$ cat src/rtl/fetch_unit_pkg.sv
// Shared CPU definitions for the fetch stage: default widths, halt opcode,
// FSM state encoding and the saturating counter helper.
package fetch_unit_pkg;

  localparam int          FU_ADDR_W  = 6;
  localparam int          FU_INSTR_W = 16;
  localparam logic [3:0]  FU_HALT_OP = 4'hF;
  localparam int          FU_COUNT_W = 16;

  typedef enum logic [1:0] {
    ST_BOOT   = 2'd0,
    ST_RUN    = 2'd1,
    ST_HALTED = 2'd2
  } fetch_state_e;

  function automatic logic [FU_COUNT_W-1:0] sat_inc(input logic [FU_COUNT_W-1:0] v);
    if (v == {FU_COUNT_W{1'b1}}) return v;
    return v + FU_COUNT_W'(1);
  endfunction

endpackage

$ cat src/rtl/fetch_unit_pc_reg.sv
// Program counter register: load has priority over increment, otherwise hold.
module pc_reg
  import fetch_unit_pkg::*;
#(
  parameter int ADDR_W = FU_ADDR_W
) (
  input  logic              clk,
  input  logic              rst_n,
  input  logic              inc,
  input  logic              load,
  input  logic [ADDR_W-1:0] load_val,
  output logic [ADDR_W-1:0] pc
);

  logic [ADDR_W-1:0] pc_q;
  logic [ADDR_W-1:0] pc_d;

  // Increment wraps naturally at 2^ADDR_W.
  always_comb begin
    pc_d = pc_q;
    if (load)     pc_d = load_val;
    else if (inc) pc_d = pc_q + ADDR_W'(1);
  end

  always_ff @(posedge clk or negedge rst_n) begin
    if (!rst_n) pc_q <= '0;
    else        pc_q <= pc_d;
  end

  assign pc = pc_q;

endmodule

$ cat src/rtl/fetch_unit.sv
// Instruction fetch stage: PC, BOOT/RUN/HALTED control, IF/ID register and a
// saturating count of delivered instructions.
module fetch_unit
  import fetch_unit_pkg::*;
#(
  parameter int         ADDR_W  = FU_ADDR_W,
  parameter int         INSTR_W = FU_INSTR_W,
  parameter logic [3:0] HALT_OP = FU_HALT_OP
) (
  input  logic                  clk,
  input  logic                  rst_n,
  output logic [ADDR_W-1:0]     rom_addr,
  input  logic [INSTR_W-1:0]    rom_instr,
  input  logic                  stall,
  input  logic                  redirect_valid,
  input  logic [ADDR_W-1:0]     redirect_target,
  output logic                  ifid_valid,
  output logic [INSTR_W-1:0]    ifid_instr,
  output logic [ADDR_W-1:0]     ifid_pc,
  output logic                  halted,
  output logic [FU_COUNT_W-1:0] fetch_count
);

  fetch_state_e          state_q, state_d;
  logic                  ifid_valid_q, ifid_valid_d;
  logic [INSTR_W-1:0]    ifid_instr_q, ifid_instr_d;
  logic [ADDR_W-1:0]     ifid_pc_q, ifid_pc_d;
  logic                  halted_q, halted_d;
  logic [FU_COUNT_W-1:0] fetch_count_q, fetch_count_d;

  logic              pc_inc;
  logic              pc_load;
  logic [ADDR_W-1:0] pc;
  logic              is_halt;

  pc_reg #(.ADDR_W(ADDR_W)) u_pc_reg (
    .clk      (clk),
    .rst_n    (rst_n),
    .inc      (pc_inc),
    .load     (pc_load),
    .load_val (redirect_target),
    .pc       (pc)
  );

  assign rom_addr = pc;
  assign is_halt  = (rom_instr[INSTR_W-1 -: 4] == HALT_OP);

  always_comb begin
    state_d       = state_q;
    ifid_valid_d  = ifid_valid_q;
    ifid_instr_d  = ifid_instr_q;
    ifid_pc_d     = ifid_pc_q;
    halted_d      = halted_q;
    fetch_count_d = fetch_count_q;
    pc_inc        = 1'b0;
    pc_load       = 1'b0;
    case (state_q)
      ST_BOOT: state_d = ST_RUN;
      ST_RUN: begin
        // A redirect squashes the fetch at the old PC, so a wrong-path halt never stops us.
        if (redirect_valid) begin
          pc_load      = 1'b1;
          ifid_valid_d = 1'b0;
        end else if (!stall) begin
          pc_inc        = 1'b1;
          ifid_valid_d  = 1'b1;
          ifid_instr_d  = rom_instr;
          ifid_pc_d     = pc;
          fetch_count_d = sat_inc(fetch_count_q);
          if (is_halt) begin
            state_d  = ST_HALTED;
            halted_d = 1'b1;
          end
        end
      end
      ST_HALTED: ifid_valid_d = 1'b0;
      default:   state_d = ST_BOOT;
    endcase
  end

  always_ff @(posedge clk or negedge rst_n) begin
    if (!rst_n) begin
      state_q       <= ST_BOOT;
      ifid_valid_q  <= 1'b0;
      ifid_instr_q  <= '0;
      ifid_pc_q     <= '0;
      halted_q      <= 1'b0;
      fetch_count_q <= '0;
    end else begin
      state_q       <= state_d;
      ifid_valid_q  <= ifid_valid_d;
      ifid_instr_q  <= ifid_instr_d;
      ifid_pc_q     <= ifid_pc_d;
      halted_q      <= halted_d;
      fetch_count_q <= fetch_count_d;
    end
  end

  assign ifid_valid  = ifid_valid_q;
  assign ifid_instr  = ifid_instr_q;
  assign ifid_pc     = ifid_pc_q;
  assign halted      = halted_q;
  assign fetch_count = fetch_count_q;

endmodule

$ cat config.mk
export PLATFORM = asap7
export DESIGN_NAME = fetch_unit
export DESIGN_NICKNAME = d
export VERILOG_FILES = /design/src/rtl/fetch_unit_pkg.sv /design/src/rtl/fetch_unit_pc_reg.sv /design/src/rtl/fetch_unit.sv
export SDC_FILE = /design/constraint.sdc
export NUM_CORES = 1
export LEC_CHECK = 0
export BUFFER_PORTS_ARGS = -buffer_cell BUFx4_ASAP7_75t_R
export CAP_MARGIN = 20
export CORE_ASPECT_RATIO = 0.5
export CORE_MARGIN = 2.5
export CORE_UTILIZATION = 51
export CORNER = BC
export CTS_CLUSTER_DIAMETER = 50
export CTS_CLUSTER_SIZE = 20
export DETAILED_ROUTE_END_ITERATION = 7
export HOLD_SLACK_MARGIN = 8.0
export PLACE_DENSITY = 0.79
export SYNTH_ARGS = -nofsm -noshare
export SYNTH_HDL_FRONTEND = slang
export SYNTH_HIERARCHICAL = 1
export SYNTH_MINIMUM_KEEP_SIZE = 0
export SYNTH_SLANG_ARGS = --single-unit
$ cat constraint.sdc
# times in ps, capacitances in fF
create_clock -name clk -period 320 [get_ports clk]
set_clock_uncertainty 20 [all_clocks]
set_input_delay 32 -clock clk [delete_from_list [all_inputs] [get_ports clk]]
set_output_delay 32 -clock clk [all_outputs]
set_load 0.5 [all_outputs]
Word-level counts from Yosys, hierarchy flattened

Index checks and enable logic that the tools add are counted.
Widths: inputs -> output; s select.

Bitwise logic cells: 3
Equality and inequality tests: 9
Multiplexer cells: 19
Reduce and logical (&&, ||, !) cells: 8
Add/subtract/negate cells: 2

Operator list:

| operator              | number |
|---|---|
| $add 16x1->16 const B | 1 |
| $eq 16x16->1 const B  | 1 |
| $mux 16               | 1 |
| $mux 6                | 2 |
| $reduce_and 4->1      | 3 |
| $mux 1                | 11 |
| $ne 2x2->1 const B    | 4 |
| $add 6x1->6 const B   | 1 |
| $mux 2                | 3 |
| $pmux 2 s3            | 1 |
| $eq 4x4->1 const B    | 1 |
| $reduce_bool 2->1     | 2 |
| $ne 3x3->1 const B    | 1 |
| $not 1->1             | 3 |
| $reduce_and 3->1      | 1 |
| $eq 2x1->1 const B    | 1 |
| $eq 2x2->1 const B    | 1 |
| $logic_not 2->1       | 1 |
| $pmux 1 s2            | 1 |
| $reduce_and 2->1      | 1 |

Output and inout bits: 46
Bits in registers: 48

Longest topological paths before layout

Word-level depth: 7
Gate-level depth with buffers: 7

Modules after synthesis

The synthesis kept the hierarchy.

By module, submodules not included:

| module     | cells an instance | times used | area each (µm²) |
|---|---|---|---|
| fetch_unit | 198               | 1          | 28.868 |
| pc_reg     | 38                | 1          | 5.190 |

Least setup slack after synthesis

No wires, ideal clock.

Path kind: register to register
From: register state_q[0]
To: register u_pc_reg.pc_q[5] (netlist: u_pc_reg/pc[5])
Setup time: 14.7 ps
Cell stages (with the launch flop): 8
Slack: 98.4 ps
Data arrival time: 186.9 ps
Path buffers: 0
Required time: 285.3 ps
Path through: DFFASRHQNx1 > NOR3x1 > NAND2x1 > INVx1 > INVx1 > OR5x1 > XNOR2x1 > AO21x2

Cells in the longest elaborated chain, start to end: 3

RTL lines:

| item                               | line                    | RTL |
|---|---|---|
| start: declaration                 | fetch_unit.sv:24        | `fetch_state_e state_q, state_d;` |
| start signal: assignment           | fetch_unit.sv:90        | `state_q <= state_d;` |
| $eq 2x1->1                         | fetch_unit.sv:57        | `case (state_q)` |
| $mux 1                             | fetch_unit.sv:57        |  |
| via pc_inc                         | fetch_unit.sv:31        | `logic pc_inc;` |
| $reduce_bool 2->1 (no source line) | n/a                     |  |
| end signal: assignment             | fetch_unit_pc_reg.sv:27 | `else pc_q <= pc_d;` |
| end: declaration                   | fetch_unit_pc_reg.sv:15 | `logic [ADDR_W-1:0] pc_q;` |

The timed path passes the listed nets, and every way through them passes these cells.
A chain may end at the register's enable or synchronous reset.

Worst setup path after layout

From: register state_q[1]
To: register u_pc_reg.pc_q[1] (netlist: u_pc_reg/pc[1])

Cells in the longest elaborated chain, start to end: 3

RTL lines:

| item                                               | line             | RTL |
|---|---|---|
| $eq 2x1->1 (*)                                     | fetch_unit.sv:57 |  |
| $mux 1 (*)                                         | fetch_unit.sv:57 |  |
| via pc_load                                        | fetch_unit.sv:32 | `logic pc_load;` |
| $mux 6 / $reduce_bool 2->1 (equally long branches) | n/a              |  |

Mark *: on every way through the listed nets, which the timed path passes. The rest lies on a longest branch.

==> impl_results.html <==
<table>
<tr><th>Metric</th><th>Value</th></tr>
<tr><th colspan="2">Placed design</th></tr>
<tr><td>Number of cells in the design after placement</td><td>389</td></tr>
<tr><td>Routability congestion estimate</td><td>0.510</td></tr>
<tr><td>Final HPWL from detailed placement</td><td>607 um</td></tr>
<tr><td>Quantity of I/O buffers inserted on ports</td><td>71</td></tr>
<tr><td>Post-placement setup slack</td><td>106 ps</td></tr>
<tr><td>Area of placed instances</td><td>44.2 um2</td></tr>
<tr><th colspan="2">Synthesis</th></tr>
<tr><td>Number of instances in the synthesized netlist</td><td>236</td></tr>
<tr><td>Mean Syn Cell Area</td><td>0.144 um2</td></tr>
<tr><td>Total standard cell area after synthesis</td><td>34.1 um2</td></tr>
<tr><td>YS warnings</td><td>33</td></tr>
<tr><td>Sequential-to-total area share from yosys stat</td><td>53.4%</td></tr>
<tr><td>Number of unique standard cell types used by synthesis</td><td>27</td></tr>
<tr><td>Yosys reg bits</td><td>48</td></tr>
<tr><th colspan="2">Hold path</th></tr>
<tr><td>Class of the most critical hold timing path</td><td>primary input to register</td></tr>
<tr><th colspan="2">STA</th></tr>
<tr><td>Final Hold Slack</td><td>9.96 ps</td></tr>
<tr><td>Final Hold Violating Endpoints</td><td>0</td></tr>
<tr><td>Least-Margin Pin Slew</td><td>172 ps</td></tr>
<tr><td>Number of endpoints failing setup at the final stage</td><td>0</td></tr>
<tr><td>Highest achievable clock rate</td><td>4500 MHz</td></tr>
<tr><td>Slew margin rel.</td><td>46.2%</td></tr>
<tr><td>Post-layout minimum cycle time</td><td>222 ps</td></tr>
<tr><td>Final setup margin</td><td>98.0 ps</td></tr>
<tr><td>Final period utilization</td><td>69.4%</td></tr>
<tr><td>Unrepaired setup endpoints after global routing</td><td>no</td></tr>
<tr><td>Final Max Tran Viols</td><td>0</td></tr>
<tr><td>Setup TNS after final layout</td><td>0 ps</td></tr>
<tr><th colspan="2">Routing</th></tr>
<tr><td>M2 WL</td><td>259 um</td></tr>
<tr><td>Drt wl/cell</td><td>1.87 um</td></tr>
<tr><td>Number of DRC violations after detailed routing</td><td>0</td></tr>
<tr><td>Final ANT Viol Nets</td><td>0</td></tr>
<tr><td>Final WL</td><td>830 um</td></tr>
<tr><td>Routed length on M4</td><td>97 um</td></tr>
<tr><td>Initial DRC Count</td><td>86</td></tr>
<tr><td>DR vias</td><td>2733</td></tr>
<tr><td>Detailed-route vias per instance</td><td>6.14</td></tr>
<tr><td>Detailed-routed wire length on M3</td><td>402 um</td></tr>
<tr><td>Router iterations before antenna repair</td><td>4</td></tr>
<tr><th colspan="2">Power</th></tr>
<tr><td>Pwr Density</td><td>13300 nW/um2</td></tr>
<tr><td>Peak ir drop on the vdd network</td><td>4.09 mV</td></tr>
<tr><td>Leakage power total</td><td>24.3 nW</td></tr>
<tr><th colspan="2">Layout</th></tr>
<tr><td>Most common cell after layout, fill and taps aside</td><td>BUFx4</td></tr>
<tr><td>Fin cells</td><td>445</td></tr>
<tr><td>Most frequent cells in the layout</td><td>BUFx4 (76), INVx1 (52), BUFx2 (49)</td></tr>
<tr><td>Register Area</td><td>18.2 um2</td></tr>
<tr><td>Fin nets</td><td>431</td></tr>
<tr><td>Non-Filler Cell Area, Final</td><td>48.7 um2</td></tr>
<tr><td>Fraction of final layout cells with drive strength greater than 1</td><td>39.0%</td></tr>
<tr><td>Count of filler cells inserted in the layout</td><td>286</td></tr>
<tr><td>Area of combinational cells with multiple inputs</td><td>12.9 um2</td></tr>
<tr><td>Area overhead of the layout relative to synthesis</td><td>42.9%</td></tr>
<tr><td>Count of inserted antenna diode cells</td><td>0</td></tr>
<tr><th colspan="2">Die</th></tr>
<tr><td>Die span in x</td><td>16.6 um</td></tr>
<tr><td>Floorplan die height</td><td>10.8 um</td></tr>
<tr><td>Area enclosed by the die boundary</td><td>178 um2</td></tr>
<tr><td>Count of boundary I/O pins</td><td>72</td></tr>
<tr><td>FP Rows</td><td>20</td></tr>
<tr><td>Starting density of the core</td><td>54.8%</td></tr>
<tr><td>Floorplan core area</td><td>62.1 um2</td></tr>
<tr><th colspan="2">Critical path</th></tr>
<tr><td>Startpoint-to-endpoint class of the critical path</td><td>register to register</td></tr>
<tr><td>Kind of start point of the critical path</td><td>register</td></tr>
<tr><td>Critical Path Fanout Max</td><td>27</td></tr>
<tr><td>Kind of end point of the critical path</td><td>register</td></tr>
<tr><td>Data arrival time at the worst-slack endpoint</td><td>234 ps</td></tr>
<tr><td>Required time at the worst-slack endpoint</td><td>332 ps</td></tr>
<tr><th colspan="2">CTS</th></tr>
<tr><td>TritonCTS clock tree</td><td>built</td></tr>
<tr><td>CTS Sinks</td><td>48</td></tr>
<tr><td>Deepest level of the CTS H-tree</td><td>2</td></tr>
<tr><td>Worst-skew pair later-pin latency</td><td>43 ps</td></tr>
<tr><td>Clock buffers created by TritonCTS</td><td>5</td></tr>
<tr><td>Worst-path clk slew</td><td>19 ps</td></tr>
<tr><td>Number of buffers on the longest clock path</td><td>2</td></tr>
<tr><td>Cell chosen for the clock root</td><td>BUFx4</td></tr>
<tr><th colspan="2">Flow run</th></tr>
<tr><td>Max-cap violation count</td><td>0</td></tr>
<tr><th colspan="2">Run status</th></tr>
<tr><td>Result of the run</td><td>finished, final reports clean</td></tr>
<tr><th colspan="2">Global route</th></tr>
<tr><td>All-layer global routing usage</td><td>5.62%</td></tr>
<tr><td>Largest net degree at the start of global routing</td><td>49</td></tr>
<tr><td>Wire length of the first global-routing pass</td><td>1.29 mm</td></tr>
<tr><td>Via count of the first global-routing pass</td><td>2629</td></tr>
<tr><td>Leftover overflow at the end of global routing</td><td>0</td></tr>
</table>
[where the power goes]
part	total, mW	leakage, nW	switching, mW	internal, mW
combinational	0.238	18.1	0.0928	0.146
sequential	0.277	5.53	0.0341	0.242
clock	0.134	0.685	0.0685	0.0657
[synth_stat cells, drive strengths merged]
cell type / instances / area, um2
OR2: 3 / 0.262
AOI21: 3 / 0.350
AND3: 25 / 2.19
OR4: 7 / 0.773
BUF: 7 / 0.510
OR5: 4 / 0.467
AND5: 2 / 0.233
INV: 53 / 2.33
AND2: 6 / 0.525
DFFASRHQN: 48 / 18.2
AO21: 33 / 2.92
AO32: 1 / 0.117
OA211: 1 / 0.117
NOR3: 1 / 0.160
OA21: 4 / 0.408
TIEHI: 2 / 0.0875
OR3: 11 / 0.991
NOR2: 4 / 0.350
AND4: 2 / 0.204
NAND2: 3 / 0.262
XNOR2: 14 / 2.38
OAI21: 2 / 0.233
[cell type report]
type	count	share of cell area (%)
clock buffers	7	1.77
inverters	53	4.79
multi-input cells	126	26.6
flip-flops and latches	48	37.4
well taps	40	2.40
tie cells	48	4.31
repair buffers	123	22.8
[stage by stage]
stage | util (%) | total power [mW]
2_1_floorplan | - | 0.399
3_3_place_gp | 71.2 | 0.506
3_5_place_dp | 71.2 | 0.509
4_1_cts | 78.2 | 0.653
5_1_grt | 78.4 | 0.673
6_report | 78.4 | 0.649
[critical path, stage by stage, from the launching register on]
cell and delay, ps:
DFFASRHQNx1 53, BUFx3 34, AND3x1 29, INVx1 24, AND3x1 23, AO21x1 12, BUFx2 13
[worst paths after layout]
kind | to | startpoint | slack (ps) | cells after the start
hold / removal | u_pc_reg/pc[5] | redirect_target[5] | 10 | 4
setup / recovery | u_pc_reg/pc[1] | state_q[1] | 98 | 6
hold reg to reg | fetch_count[15] | fetch_count[15] | 21 | 1
max in group asynchronous | ifid_instr[3] | rst_n | 218 | 3
setup reg to reg | u_pc_reg/pc[1] | state_q[1] | 98 | 6
min in group asynchronous | fetch_count[9] | rst_n | 21 | 3
[cells by family (layout without fill, tap and decap cells)]
family | count (synthesis) | count (layout) | synth area share (%)
AO/OA/AOI/OAI | 44 | 44 | 12.2
XOR/XNOR | 14 | 14 | 6.98
buffers and inverters | 60 | 183 | 8.35
flip-flops | 48 | 48 | 53.4
other | 2 | 48 | 0.257
AND/OR/NAND/NOR | 68 | 68 | 18.8
[metal layers]
metal	track usage, %	share of wire (%)	vias to the layer above
M4	2.86	12	61
M7	0	0	-
M3	11.5	48	181
M1	-	-	1040
M5	2.72	8.6	0
M2	10.5	31	1451
M6	0	0	0
[what timing repair did]
action / CTS / global route
endpoints found under the hold margin: 74 / 1
gates resized for setup: 0 / 0
hold buffers: 48 / 1
setup buffers: 0 / 0
Power figures use the tool's default switching activity.
